[config.mk]
export PLATFORM = ihp-sg13g2
export DESIGN_NAME = fetch_unit_flat
export DESIGN_NICKNAME = d
export VERILOG_FILES = /design/src/rtl/fetch_unit_if.sv /design/src/rtl/fetch_unit.sv /design/src/flat_wrapper.sv
export SDC_FILE = /design/constraint.sdc
export NUM_CORES = 1
export LEC_CHECK = 0
export BUFFER_PORTS_ARGS = -buffer_cell sg13g2_buf_2
export CORE_AREA = 18 18 281 284
export CTS_BUF_LIST = sg13g2_buf_8 sg13g2_buf_16
export CTS_CLUSTER_DIAMETER = 120
export DETAILED_ROUTE_END_ITERATION = 10
export DIE_AREA = 0 0 299 302
export PLACE_DENSITY = 0.84
export SYNTH_ARGS = -nofsm -noshare
export SYNTH_HDL_FRONTEND = slang
export SYNTH_SLANG_ARGS = --single-unit
[constraint.sdc]
create_clock -name clk -period 1.7 [get_ports clk]
set_input_delay 0.17 -clock clk [delete_from_list [all_inputs] [get_ports clk]]
set_output_delay 0.17 -clock clk [all_outputs]
set_load 0.02 [all_outputs]
[src/rtl/fetch_unit_if.sv]
// fetch_unit_if: bundles the instruction-memory bus, the backend redirect
// request and the decode-side valid/ready handshake of the fetch stage.
//
// Signals:
//   pc_addr         fetch -> imem     byte address of the block being fetched
//   instruction_blk imem  -> fetch    CORE_WIDTH instructions, slot i at [i*32 +: 32]
//   redirect_valid  back  -> fetch    flush and reload request
//   redirect_pc     back  -> fetch    redirect target (bits [1:0] ignored)
//   out_valid       fetch -> decode   head block present
//   out_ready       decode-> fetch    decode accepts head block
//   out_blk         fetch -> decode   head block instructions
//   out_pc          fetch -> decode   PC of slot 0 of head block
//   queue_count     fetch -> debug    occupied queue entries
//
// Modports: master = the fetch unit side, slave = the surrounding core side.
interface fetch_unit_if #(
  parameter int CORE_WIDTH  = 2,
  parameter int QUEUE_DEPTH = 4
);
  logic [31:0]                        pc_addr;
  logic [CORE_WIDTH*32-1:0]           instruction_blk;
  logic                               redirect_valid;
  logic [31:0]                        redirect_pc;
  logic                               out_valid;
  logic                               out_ready;
  logic [CORE_WIDTH*32-1:0]           out_blk;
  logic [31:0]                        out_pc;
  logic [$clog2(QUEUE_DEPTH+1)-1:0]   queue_count;

  modport master (
    output pc_addr,
    input  instruction_blk,
    input  redirect_valid,
    input  redirect_pc,
    output out_valid,
    input  out_ready,
    output out_blk,
    output out_pc,
    output queue_count
  );

  modport slave (
    input  pc_addr,
    output instruction_blk,
    output redirect_valid,
    output redirect_pc,
    input  out_valid,
    output out_ready,
    input  out_blk,
    input  out_pc,
    input  queue_count
  );
endinterface

[src/rtl/fetch_unit.sv]
// fetch_unit: front-end fetch stage. Presents the registered PC to a
// combinational instruction memory, captures the returned block into a small
// circular fetch queue and hands blocks to decode over valid/ready. A backend
// redirect flushes the queue and reloads the PC.
//
// Ports:
//   clk    core clock, all state updates on rising edge
//   rst_n  synchronous active-low reset
//   bus    fetch_unit_if.master (imem bus, redirect, decode handshake, count)
module fetch_unit #(
  parameter int          CORE_WIDTH  = 2,
  parameter int          QUEUE_DEPTH = 4,
  parameter logic [31:0] RESET_PC    = 32'h0000_0000
) (
  input  logic            clk,
  input  logic            rst_n,
  fetch_unit_if.master    bus
);

  localparam int PTR_W = $clog2(QUEUE_DEPTH);
  localparam int CNT_W = $clog2(QUEUE_DEPTH + 1);
  localparam int BLK_W = CORE_WIDTH * 32;

  logic [31:0]       r_pc;
  logic [31:0]       r_qPc  [QUEUE_DEPTH];
  logic [BLK_W-1:0]  r_qBlk [QUEUE_DEPTH];
  logic [PTR_W-1:0]  r_head;
  logic [PTR_W-1:0]  r_tail;
  logic [CNT_W-1:0]  r_count;

  logic              w_push;
  logic              w_pop;
  logic              w_notEmpty;

  // Push and pop decisions. The full test deliberately uses the registered
  // count, so a pop in the same cycle never frees room for a push; a redirect
  // suppresses both so the flushed queue starts clean.
  always_comb begin
    w_notEmpty = (r_count != '0);
    w_push     = !bus.redirect_valid && (r_count < CNT_W'(QUEUE_DEPTH));
    w_pop      = w_notEmpty && bus.out_ready && !bus.redirect_valid;
  end

  // Outputs come straight from registers: the PC register drives memory and
  // the head entry drives decode, so there is no input-to-output path.
  always_comb begin
    bus.pc_addr     = r_pc;
    bus.out_valid   = w_notEmpty;
    bus.out_pc      = r_qPc[r_head];
    bus.out_blk     = r_qBlk[r_head];
    bus.queue_count = r_count;
  end

  // PC, pointers and count. Reset beats redirect, redirect beats normal flow.
  // Masking with ~3 word-aligns the redirect target. Pointers wrap naturally
  // because the depth is a power of two.
  always_ff @(posedge clk) begin
    if (!rst_n) begin
      r_pc    <= RESET_PC;
      r_head  <= '0;
      r_tail  <= '0;
      r_count <= '0;
    end else if (bus.redirect_valid) begin
      r_pc    <= bus.redirect_pc & ~32'h0000_0003;
      r_head  <= '0;
      r_tail  <= '0;
      r_count <= '0;
    end else begin
      if (w_push) begin
        r_pc   <= r_pc + 32'(4 * CORE_WIDTH);
        r_tail <= r_tail + PTR_W'(1);
      end
      if (w_pop) begin
        r_head <= r_head + PTR_W'(1);
      end
      r_count <= r_count + CNT_W'(w_push) - CNT_W'(w_pop);
    end
  end

  // Queue storage. Entries need no reset: they are only observed while the
  // count says they hold a valid block.
  always_ff @(posedge clk) begin
    if (rst_n && w_push) begin
      r_qPc[r_tail]  <= r_pc;
      r_qBlk[r_tail] <= bus.instruction_blk;
    end
  end

endmodule

[src/flat_wrapper.sv]
// flat-port wrapper written by rule: the top's interface ports become plain ports
module fetch_unit_flat 
#(
  parameter int          CORE_WIDTH  = 2,
  parameter int          QUEUE_DEPTH = 4,
  parameter logic [31:0] RESET_PC    = 32'h0000_0000
)
  (clk, rst_n, bus_pc_addr, bus_instruction_blk, bus_redirect_valid, bus_redirect_pc, bus_out_valid, bus_out_ready, bus_out_blk, bus_out_pc, bus_queue_count);
  fetch_unit_if #(.CORE_WIDTH(CORE_WIDTH), .QUEUE_DEPTH(QUEUE_DEPTH)) bus_i ();
  input  logic clk;
  input  logic rst_n;
  output wire logic [$bits(bus_i.pc_addr)-1:0] bus_pc_addr;
  input wire logic [$bits(bus_i.instruction_blk)-1:0] bus_instruction_blk;
  input wire logic [$bits(bus_i.redirect_valid)-1:0] bus_redirect_valid;
  input wire logic [$bits(bus_i.redirect_pc)-1:0] bus_redirect_pc;
  output wire logic [$bits(bus_i.out_valid)-1:0] bus_out_valid;
  input wire logic [$bits(bus_i.out_ready)-1:0] bus_out_ready;
  output wire logic [$bits(bus_i.out_blk)-1:0] bus_out_blk;
  output wire logic [$bits(bus_i.out_pc)-1:0] bus_out_pc;
  output wire logic [$bits(bus_i.queue_count)-1:0] bus_queue_count;
  assign bus_pc_addr = bus_i.pc_addr;
  assign bus_i.instruction_blk = bus_instruction_blk;
  assign bus_i.redirect_valid = bus_redirect_valid;
  assign bus_i.redirect_pc = bus_redirect_pc;
  assign bus_out_valid = bus_i.out_valid;
  assign bus_i.out_ready = bus_out_ready;
  assign bus_out_blk = bus_i.out_blk;
  assign bus_out_pc = bus_i.out_pc;
  assign bus_queue_count = bus_i.queue_count;
  fetch_unit #(.CORE_WIDTH(CORE_WIDTH), .QUEUE_DEPTH(QUEUE_DEPTH), .RESET_PC(RESET_PC)) u_core (.clk(clk), .rst_n(rst_n), .bus(bus_i));
endmodule
==> results of run 1 <==
## flip-flops by register name, summed over array words and instances, names as in the netlist, named ones only
name	flops
u_core.bus.pc_addr	30
u_core.bus.queue_count	3
u_core.r_head	2
u_core.r_qBlk	256
u_core.r_qPc	120
u_core.r_tail	2
## area by class of cell
cell class              count  area, um2  area share (%)
flip-flops and latches    415      20300            47.4
tie cells                 419       3040            7.09
repair buffers            420       4180            9.76
inverters                  14       81.6           0.190
clock inverters             1       5.44          0.0127
multi-input cells         669      12500            29.1
clock buffers              65       2750            6.42
## critical path, delay by kind of cell, from the launching register on
| kind | cells | cell delay, ps |
|---|---|---|
| muxes | 1 | 320 |
| DFF | 1 | 220 |
| buffers and inverters | 3 | 470 |
## worst paths after layout
check                                 start                     end  slack (ps)  cells after the start
hold / removal          bus_redirect_pc[29]  u_core.bus.pc_addr[29]          30                      3
setup / recovery                   register          bus_out_pc[22]         160                      4
setup reg to reg  u_core.bus.queue_count[2]  u_core.bus.pc_addr[24]         230                      6
hold reg to reg          u_core.r_qPc[3][8]      u_core.r_qPc[3][8]         290                      2
## metrics by stage
stage | power (W) | TNS (ps)
after floorplan | 0.0176 | 0
after global placement | 0.0184 | 0
after detailed placement | 0.0186 | -177
after CTS | 0.0265 | 0
after global routing | 0.0272 | 0
final | 0.0265 | 0
## placed cells by master, fill, tap and decap left out
master / Yosys / layout
a21oi_1: 27 / 27
a22oi_1: 1 / 1
and2_1: 6 / 6
and3_1: 1 / 1
and4_1: 2 / 2
buf_1: 46 / 94
buf_16: 2 / 58
buf_2: 49 / 267
buf_4: 12 / 12
buf_8: 11 / 20
dfrbpq_1: 415 / 413
dfrbpq_2: 0 / 2
dlygate4sd3_1: 0 / 34
inv_1: 13 / 14
inv_4: 1 / 1
mux2_1: 374 / 374
mux4_1: 94 / 94
nand2_1: 22 / 22
nand2_2: 1 / 1
nand2b_1: 6 / 6
nand3_1: 5 / 5
nand3b_1: 1 / 1
nand4_1: 7 / 7
nor2_1: 23 / 23
nor2b_1: 8 / 8
nor3_1: 7 / 7
nor3_2: 2 / 2
nor4_1: 3 / 3
nor4_2: 13 / 13
o21ai_1: 34 / 34
or2_1: 3 / 3
or3_1: 1 / 1
or4_1: 2 / 2
tiehi: 1 / 415
tielo: 1 / 4
xnor2_1: 25 / 25
xor2_1: 1 / 1
## power breakdown
| group | switching (W) | internal, W |
|---|---|---|
| Sequential | 0.000602 | 0.0153 |
| Clock | 0.00279 | 0.00514 |
| Combinational | 0.00112 | 0.00150 |
| Total | 0.00452 | 0.0220 |
## cells by family (layout without fill, tap and decap cells)
kind of cell,count (synthesis),after routing,share of synthesized area (%)
buffers and inverters,134,500,4.05
muxes,468,468,30.3
other,2,419,0.0424
and+or+nand+nor,113,113,3.44
AOI/OAI and AO/OA,62,62,1.65
xor gates and xnor gates,26,26,1.10
DFF,415,415,59.4
## per-layer routing
metal | global-route usage, % | part of all wire, %
Metal2 | 23.0 | 55
Metal3 | 14.5 | 44
Metal4 | 0 | 1.0
Metal5 | 0 | 0
## repair_timing
action	in CTS	in global routing
setup buffers	2	0
hold buffers	17	17
gates resized for setup	3	2
endpoints found under the setup margin	32	36
hold endpoints to repair	20	26
==> results.yml, run 1 <==
cells_and_area:
  area_growth_pct: 25.3
  n_antenna_cell: 0
  design_area_mm2: 0.0429
  num-fill-cells: 3111
  final_cells: 2003
  layout-drive-gt1-share_pct: 18.8
  fin_util_pct: 61.7
  fin_nets: 2100
detailed_routing:
  wire_per_inst_um: 31.9
  wl_mm: 63.9
  dr_wl_metal4_um: 640
  vias: 11400
  routedLengthmetal2_mm: 35.0
  vias_per_cell: 5.71
  first_pass_iters: 4
  antenna_left: 0
  wl_metal3_mm: 28.3
  drc: 0
  drt_iter0_drc: 483
global_routing:
  grt_pass1_vias: 12800
  antenna_found_initial: 0
  grt_usage_pct: 9.15
  gr-total-overflow: 0
  grt_max_degree: 9
  grt_pass1_wl_mm: 96.6
yosys:
  ys_seq_area_share_pct: 59.4
  syn_avg_cell_area_um2: 28.0
  synth_top_cells_by_count: "dfrbpq_1 (415), mux2_1 (374), mux4_1 (94)"
  synthTopCellsByArea: "dfrbpq_1 (59%), mux2_1 (20%), mux4_1 (10%), buf_2 (1.3%), xnor2_1 (1.1%)"
  synth.most_common_cell: "dfrbpq_1"
  ys_seq_elements: 415
  netlist.area_leader.share_pct: 59.4
  ys_warn_count: 1
  synth_cell_types: 35
  yosysTopAreaCell: "dfrbpq_1"
  synthFlopType: "dfrbpq_1"
  synthesis.area_mm2: 0.0342
  netlist_instances: 1220
critical_path:
  critical_path.endpoint_type: "primary output"
  critPathArrivalTime_ps: 1370
  cp-start-kind: "register"
  cp_common_cell: "buf_2"
  cp_slowest_cell: "mux4_1"
  criticalPathCategory: "register to primary output"
  max_stage_delay_ps: 320
  cp.required_ps: 1530
  worstPathCellList: "buf_4, buf_2, mux4_1, buf_2"
  crit_path_max_fanout: 8
timing:
  setup_violations: 0
  holdWs_ps: 33.2
  clock_skew_ps: 10.8
  period_minus_slack_ps: 1540
  worstMarginPinSlew_ps: 363
  rsz0062_at_grt: "no"
  hold_viol: 0
  drv_fanout: 0
  period_share_pct: 90.6
  fmax_mhz: 649
  drv_slew: 0
  max_slew_margin_pct: 85.5
  fin_ws_ps: 160
die:
  row_count: 70
  io_pins: 232
  start_util_pct: 49.2
  dieArea_mm2: 0.0903
  core_mm2: 0.0695
  die_y_um: 302
  die_x_um: 299
  nWellTaps: 0
place:
  dp.cells: 1901
  place_ws_ps: -41.9
  place_area_mm2: 0.0395
  gp_congestion: 0.574
  dp_hpwl_mm: 48.3
  io_buffers: 225
power_and_ir_drop:
  ir_worst_vdd_v: 0.0100
  leakage_nw: 2010
  powerDensity_mw_per_mm2: 617
cts:
  clk_pin_slew_ps: 30
  clockBufferDepth: 3
  htree_levels: 3
  cts_tree: "built"
  cts_root_buf: "buf_8"
  clock_latency_ps: 350
  numClockSinks: 415
  cts_buffers: 61
status:
  status: "finished, final reports clean"
hold_path:
  hold_class: "input port to register"
flow_run:
  cap_viol_max_count: 0
No activity file was read; power rests on OpenSTA's default activity.
==> run 2: changes to the inputs <==
--- a/config.mk
+++ b/config.mk
@@ -7,10 +7,12 @@
 export LEC_CHECK = 0
 export BUFFER_PORTS_ARGS = -buffer_cell sg13g2_buf_2
-export CORE_AREA = 18 18 281 284
+export CELL_PAD_IN_SITES_DETAIL_PLACEMENT = 1
+export CELL_PAD_IN_SITES_GLOBAL_PLACEMENT = 2
+export CORE_AREA = 18 18 298 301
 export CTS_BUF_LIST = sg13g2_buf_8 sg13g2_buf_16
 export CTS_CLUSTER_DIAMETER = 120
 export DETAILED_ROUTE_END_ITERATION = 10
-export DIE_AREA = 0 0 299 302
-export PLACE_DENSITY = 0.84
+export DIE_AREA = 0 0 316 319
+export PLACE_DENSITY = 0.93
 export SYNTH_ARGS = -nofsm -noshare
 export SYNTH_HDL_FRONTEND = slang
==> constraint.sdc (replaced) <==
create_clock -name clk -period 1.7 [get_ports clk]
set_input_delay 0.085 -clock clk [delete_from_list [all_inputs] [get_ports clk]]
set_output_delay 0.085 -clock clk [all_outputs]
set_load 0.02 [all_outputs]
==> results.yml, run 2 (same netlist as run 1, synthesis figures left out) <==
status:
  status: "finished, final reports clean"
power_and_ir_drop:
  ir_worst_vdd_v: 0.00881
  seqPwrFrac_pct: 58.9
  p_sw_share_pct: 17.1
  p_int_w: 0.0224
  comb_power_share_pct: 10.0
  powerDensity_mw_per_mm2: 619
  leakage_nw: 2310
  netSwitchingPower_w: 0.00461
  power_frac_clock_pct: 31.1
  power_w: 0.0271
cells_and_area:
  area_growth_pct: 27.8
  fin_nets: 2142
  layout_common_cells: "tiehi (415), dfrbpq_1 (414), mux2_1 (374)"
  mostFrequentLayoutCell: "tiehi"
  n_antenna_cell: 0
  regMostFlops: "u_core.r_qBlk"
  fin_util_pct: 55.9
  layout-drive-gt1-share_pct: 17.7
  design_area_mm2: 0.0437
  largest_reg_flops: 256
  num-fill-cells: 4448
timing:
  clock_skew_ps: 9.73
  setup_violations: 0
  max_slew_margin_pct: 86.9
  drv_fanout: 0
  drv_slew: 0
  fmax_mhz: 677
  worstMarginPinSlew_ps: 329
  setup_tns_ps: 0
  rsz0062_at_grt: "no"
  hold_viol: 0
  period_minus_slack_ps: 1480
  period_share_pct: 86.8
global_routing:
  antenna_found_initial: 0
  grt_max_degree: 9
  gr-total-overflow: 0
  grt_usage_pct: 8.84
  grt_pass1_wl_mm: 104
  grt_pass1_vias: 13400
critical_path:
  cp-start-kind: "register"
  critPathArrivalTime_ps: 1630
  crit_path_max_fanout: 7
  cp.required_ps: 1850
  critical_path.endpoint_type: "register"
  max_stage_delay_ps: 380
  cp_slowest_cell: "or4_1"
  worstPathCellList: "nand3b_1, or4_1, buf_1, nor4_2, xnor2_1, a21oi_1"
  criticalPathCategory: "register to register"
detailed_routing:
  drt_iter0_drc: 345
  antenna_left: 0
  wl_mm: 68.8
  first_pass_iters: 5
  vias: 11500
  vias_per_cell: 5.64
  drc: 0
  wire_per_inst_um: 33.6
die:
  die_x_um: 316
  row_count: 74
  start_util_pct: 43.8
  nWellTaps: 0
  dieArea_mm2: 0.101
  core_mm2: 0.0781
  die_y_um: 319
  io_pins: 232
flow_run:
  cap_viol_max_count: 0
place:
  dp_hpwl_mm: 50.7
  place_area_mm2: 0.0394
  gp_congestion: 0.558
  io_buffers: 225
hold_path:
  hold_class: "input port to register"
cts:
  cts_tree: "built"
  cts_buffers: 61
  clk_pin_slew_ps: 30
  numClockSinks: 415
  clockBufferDepth: 3
  cts_setup_buffers: 0
  htree_levels: 3
  clock_latency_ps: 290
  cts_root_buf: "buf_16"
## run 2: cell count changes in the layout (fill, tap and decap cells not counted)
| cell | previous run | this run |
|---|---|---|
| dlygate4sd3_1 | 34 | 86 |
| buf_8 | 20 | 10 |
| buf_16 | 58 | 65 |
| buf_2 | 267 | 261 |
| buf_4 | 12 | 7 |
| buf_1 | 94 | 98 |
| dfrbpq_1 | 413 | 414 |
| dfrbpq_2 | 2 | 1 |
## run 2: critical path, delay by kind of cell (launching register included)
| kind | cells | cell delay (ps) |
|---|---|---|
| compound gates | 1 | 80 |
| buf+inv | 1 | 200 |
| simple gates | 3 | 770 |
| xor+xnor | 1 | 130 |
| flops | 1 | 170 |
## run 2: final timing paths
check	start	end	slack [ps]	cells after the start
worst max register to register	u_core.bus.queue_count[2]	u_core.bus.pc_addr[24]	220	6
worst min-delay path	bus_instruction_blk[9]	u_core.r_qBlk[1][9]	40	2
worst min register to register	u_core.r_qPc[3][10]	u_core.r_qPc[3][10]	290	2
worst max-delay path	u_core.bus.queue_count[2]	u_core.bus.pc_addr[24]	220	6
## run 2: repair_timing
action	CTS	global route
endpoints found under the setup margin	4	0
gates resized for setup	1	0
hold endpoints to repair	256	0
hold buffers	86	0
## run 2: final cells by class
class,instances,area [um2],share of cell area [%]
Sequential cell,415,20300,46.5
Multi-Input combinational cell,669,12500,28.6
Timing Repair Buffer,462,4820,11.0
Tie cell,419,3040,6.96
Clock buffer,65,2950,6.74
Inverter,14,81.6,0.187
Clock inverter,1,5.44,0.0125
## run 2: layer usage
layer	up-vias	GRT usage [%]	part of all wire [%]	wire (um)
Metal5	-	0	0	0
Metal4	0	0.104	0.65	444
Metal3	66	13.9	43	29400
Metal2	5338	22.1	57	38900
Metal1	6124	-	-	-
## run 2: per-stage QoR
stage	setup slack (ps)	hold slack, ps	cells
after global placement	246	277	1893
after floorplan	332	195	1637
after detailed placement	206	279	1893
after CTS	147	1.32	2045
after global routing	83.4	10.1	2045
final	224	40.9	2045
## run 2: power by group through the flow
| stage | Clock [W] | Combinational [W] | Sequential, W |
|---|---|---|---|
| 6_report | 0.00841 | 0.00272 | 0.0159 |
| 5_1_grt | 0.00887 | 0.00295 | 0.0160 |
| 4_1_cts | 0.00849 | 0.00273 | 0.0159 |
| 3_5_place_dp | 0 | 0.00256 | 0.0160 |
| 3_3_place_gp | 0 | 0.00249 | 0.0159 |
| 2_1_floorplan | 0 | 0.00180 | 0.0158 |
==> run 3: changes to the inputs <==
- CORE_AREA: 18 18 298 301 -> 18 18 295 298
- CTS_BUF_LIST: sg13g2_buf_8 sg13g2_buf_16 -> sg13g2_buf_2 sg13g2_buf_4 sg13g2_buf_8
- DIE_AREA: 0 0 316 319 -> 0 0 313 316
- PLACE_DENSITY: 0.93 -> 0.95
- RECOVER_POWER: default -> 100
==> results.yml, run 3 (same netlist as run 1, synthesis figures left out) <==
timing:
  period_share_pct: 92.9
  drv_slew: 0
  clock_skew_ps: 11.9
  max_slew_margin_pct: 85.2
  setup_tns_ps: 0
  hold_viol: 0
  worstMarginPinSlew_ps: 371
  fmax_mhz: 633
  fin_ws_ps: 121
  drv_fanout: 0
  setup_violations: 0
  period_minus_slack_ps: 1580
  rsz0062_at_grt: "no"
  holdWs_ps: 35.8
detailed_routing:
  first_pass_iters: 4
  wire_per_inst_um: 32.7
  wl_metal3_mm: 29.0
  routedLengthmetal2_mm: 38.0
  vias_per_cell: 5.65
  wl_mm: 67.4
  drt_iter0_drc: 420
  vias: 11600
  dr_wl_metal4_um: 372
  drc: 0
  antenna_left: 0
cts:
  clock_latency_ps: 320
  cts_setup_buffers: 0
  cts_buffers: 61
  htree_levels: 3
  cts_root_buf: "buf_8"
  clockBufferDepth: 3
  cts_tree: "built"
  numClockSinks: 415
  clk_pin_slew_ps: 30
die:
  io_pins: 232
  dieArea_mm2: 0.0989
  die_y_um: 316
  core_mm2: 0.0763
  row_count: 73
  nWellTaps: 0
  die_x_um: 313
  start_util_pct: 44.8
cells_and_area:
  layout-drive-gt1-share_pct: 11.5
  regMostFlops: "u_core.r_qBlk"
  area_growth_pct: 23.1
  num-fill-cells: 4491
  n_antenna_cell: 0
  fin_nets: 2158
  multi_input_area_mm2: 0.0124
  register_area_mm2: 0.0203
  layout_common_cells: "tiehi (415), dfrbpq_1 (414), mux2_1 (374)"
  mostFrequentLayoutCell: "tiehi"
  largest_reg_flops: 256
global_routing:
  antenna_found_initial: 0
  grt_pass1_wl_mm: 102
  grt_usage_pct: 8.84
  grt_max_degree: 9
  grt_pass1_vias: 13500
  gr-total-overflow: 0
hold_path:
  min_from: "bus_redirect_valid"
  whs_endpoint: "u_core.bus.pc_addr[8]"
  hold_path_depth: 3
  hold_class: "input port to register"
critical_path:
  crit_path_max_fanout: 8
  rr_startpoint: "u_core.bus.queue_count[2]"
  criticalPathCategory: "input port to register"
  cp-start-kind: "input port"
  rr_endpoint: "u_core.bus.pc_addr[24]"
  critical_path.endpoint_type: "register"
  critPathArrivalTime_ps: 1780
  reg2regPathDepth: 6
  cp.required_ps: 1900
  reg2reg_slack_ps: 150
place:
  io_buffers: 225
  dp_hpwl_mm: 51.0
  place_ws_ps: 75.7
  gp_congestion: 0.551
power_and_ir_drop:
  power_w: 0.0237
  ir_worst_vdd_v: 0.00841
  leakage_nw: 2240
  netSwitchingPower_w: 0.00413
  seqPwrFrac_pct: 66.9
  p_int_w: 0.0196
  comb_power_share_pct: 11.1
  power_frac_clock_pct: 22.0
  powerDensity_mw_per_mm2: 564
  p_sw_share_pct: 17.4
status:
  status: "finished, final reports clean"
flow_run:
  cap_viol_max_count: 0
==> run 3: cell types whose count changed in the layout (fill, tap and decap cells not counted), sizes merged <==
cell         delta
buf             +9
dlygate4sd3     +7
==> run 3: critical path, cell delays in order <==
cell           delay (ps)
dlygate4sd3_1         370
buf_2                 140
nand2_2               140
nor4_1                300
buf_8                 180
buf_4                 140
buf_1                 200
mux2_1                210
==> run 3: routing by layer <==
| metal | share of wire, % | vias up | GRT usage (%) |
|---|---|---|---|
| Metal1 | - | 6151 | - |
| Metal2 | 56 | 5415 | 22.5 |
| Metal3 | 43 | 71 | 13.8 |
| Metal4 | 0.55 | 0 | 0 |
| Metal5 | 0 | - | 0 |
==> run 3: timing repair <==
action	in CTS	in global routing
gates resized for setup	2	2
hold endpoints to repair	283	0
hold buffers	93	0
setup endpoints to repair	10	11
pin swaps	0	0
==> run 3: per-stage QoR <==
step,util (%),cell area (um2),instances
2_1_floorplan,-,37200,1637
3_3_place_gp,51.7,39400,1901
3_5_place_dp,51.7,39400,1902
4_1_cts,55.7,42500,2061
5_1_grt,55.2,42100,2061
6_report,55.2,42100,2061
==> run 3: final cells by class <==
class | instances | share of cell area, %
timing repair buffer | 478 | 11.3
clock buffer | 65 | 3.64
inverter | 14 | 0.194
clock inverter | 1 | 0.0129
tie | 419 | 7.22
sequential | 415 | 48.3
multi-input combinational | 669 | 29.3
==> run 3: how the worst max path moves through the flow <==
stage / start / endpoint / slack [ps] / cells past startpoint
2_1_floorplan: u_core.bus.pc_addr[3] / u_core.bus.pc_addr[26] / 330 / 9
3_3_place_gp: bus_redirect_valid / u_core.r_qPc[1][29] / 150 / 8
3_5_place_dp: bus_redirect_valid / u_core.r_qBlk[2][27] / 80 / 9
4_1_cts: rst_n / u_core.r_qBlk[2][27] / 70 / 9
5_1_grt: rst_n / u_core.r_qBlk[0][19] / 9 / 7
6_report: rst_n / u_core.r_qPc[0][6] / 120 / 8
==> run 3: power groups by stage <==
stage          clock (W)  sequential, W  combinational (W)
2_1_floorplan          0         0.0158            0.00180
3_3_place_gp           0         0.0159            0.00249
3_5_place_dp           0         0.0160            0.00257
4_1_cts          0.00529         0.0159            0.00273
5_1_grt          0.00566         0.0160            0.00288
6_report         0.00521         0.0159            0.00264
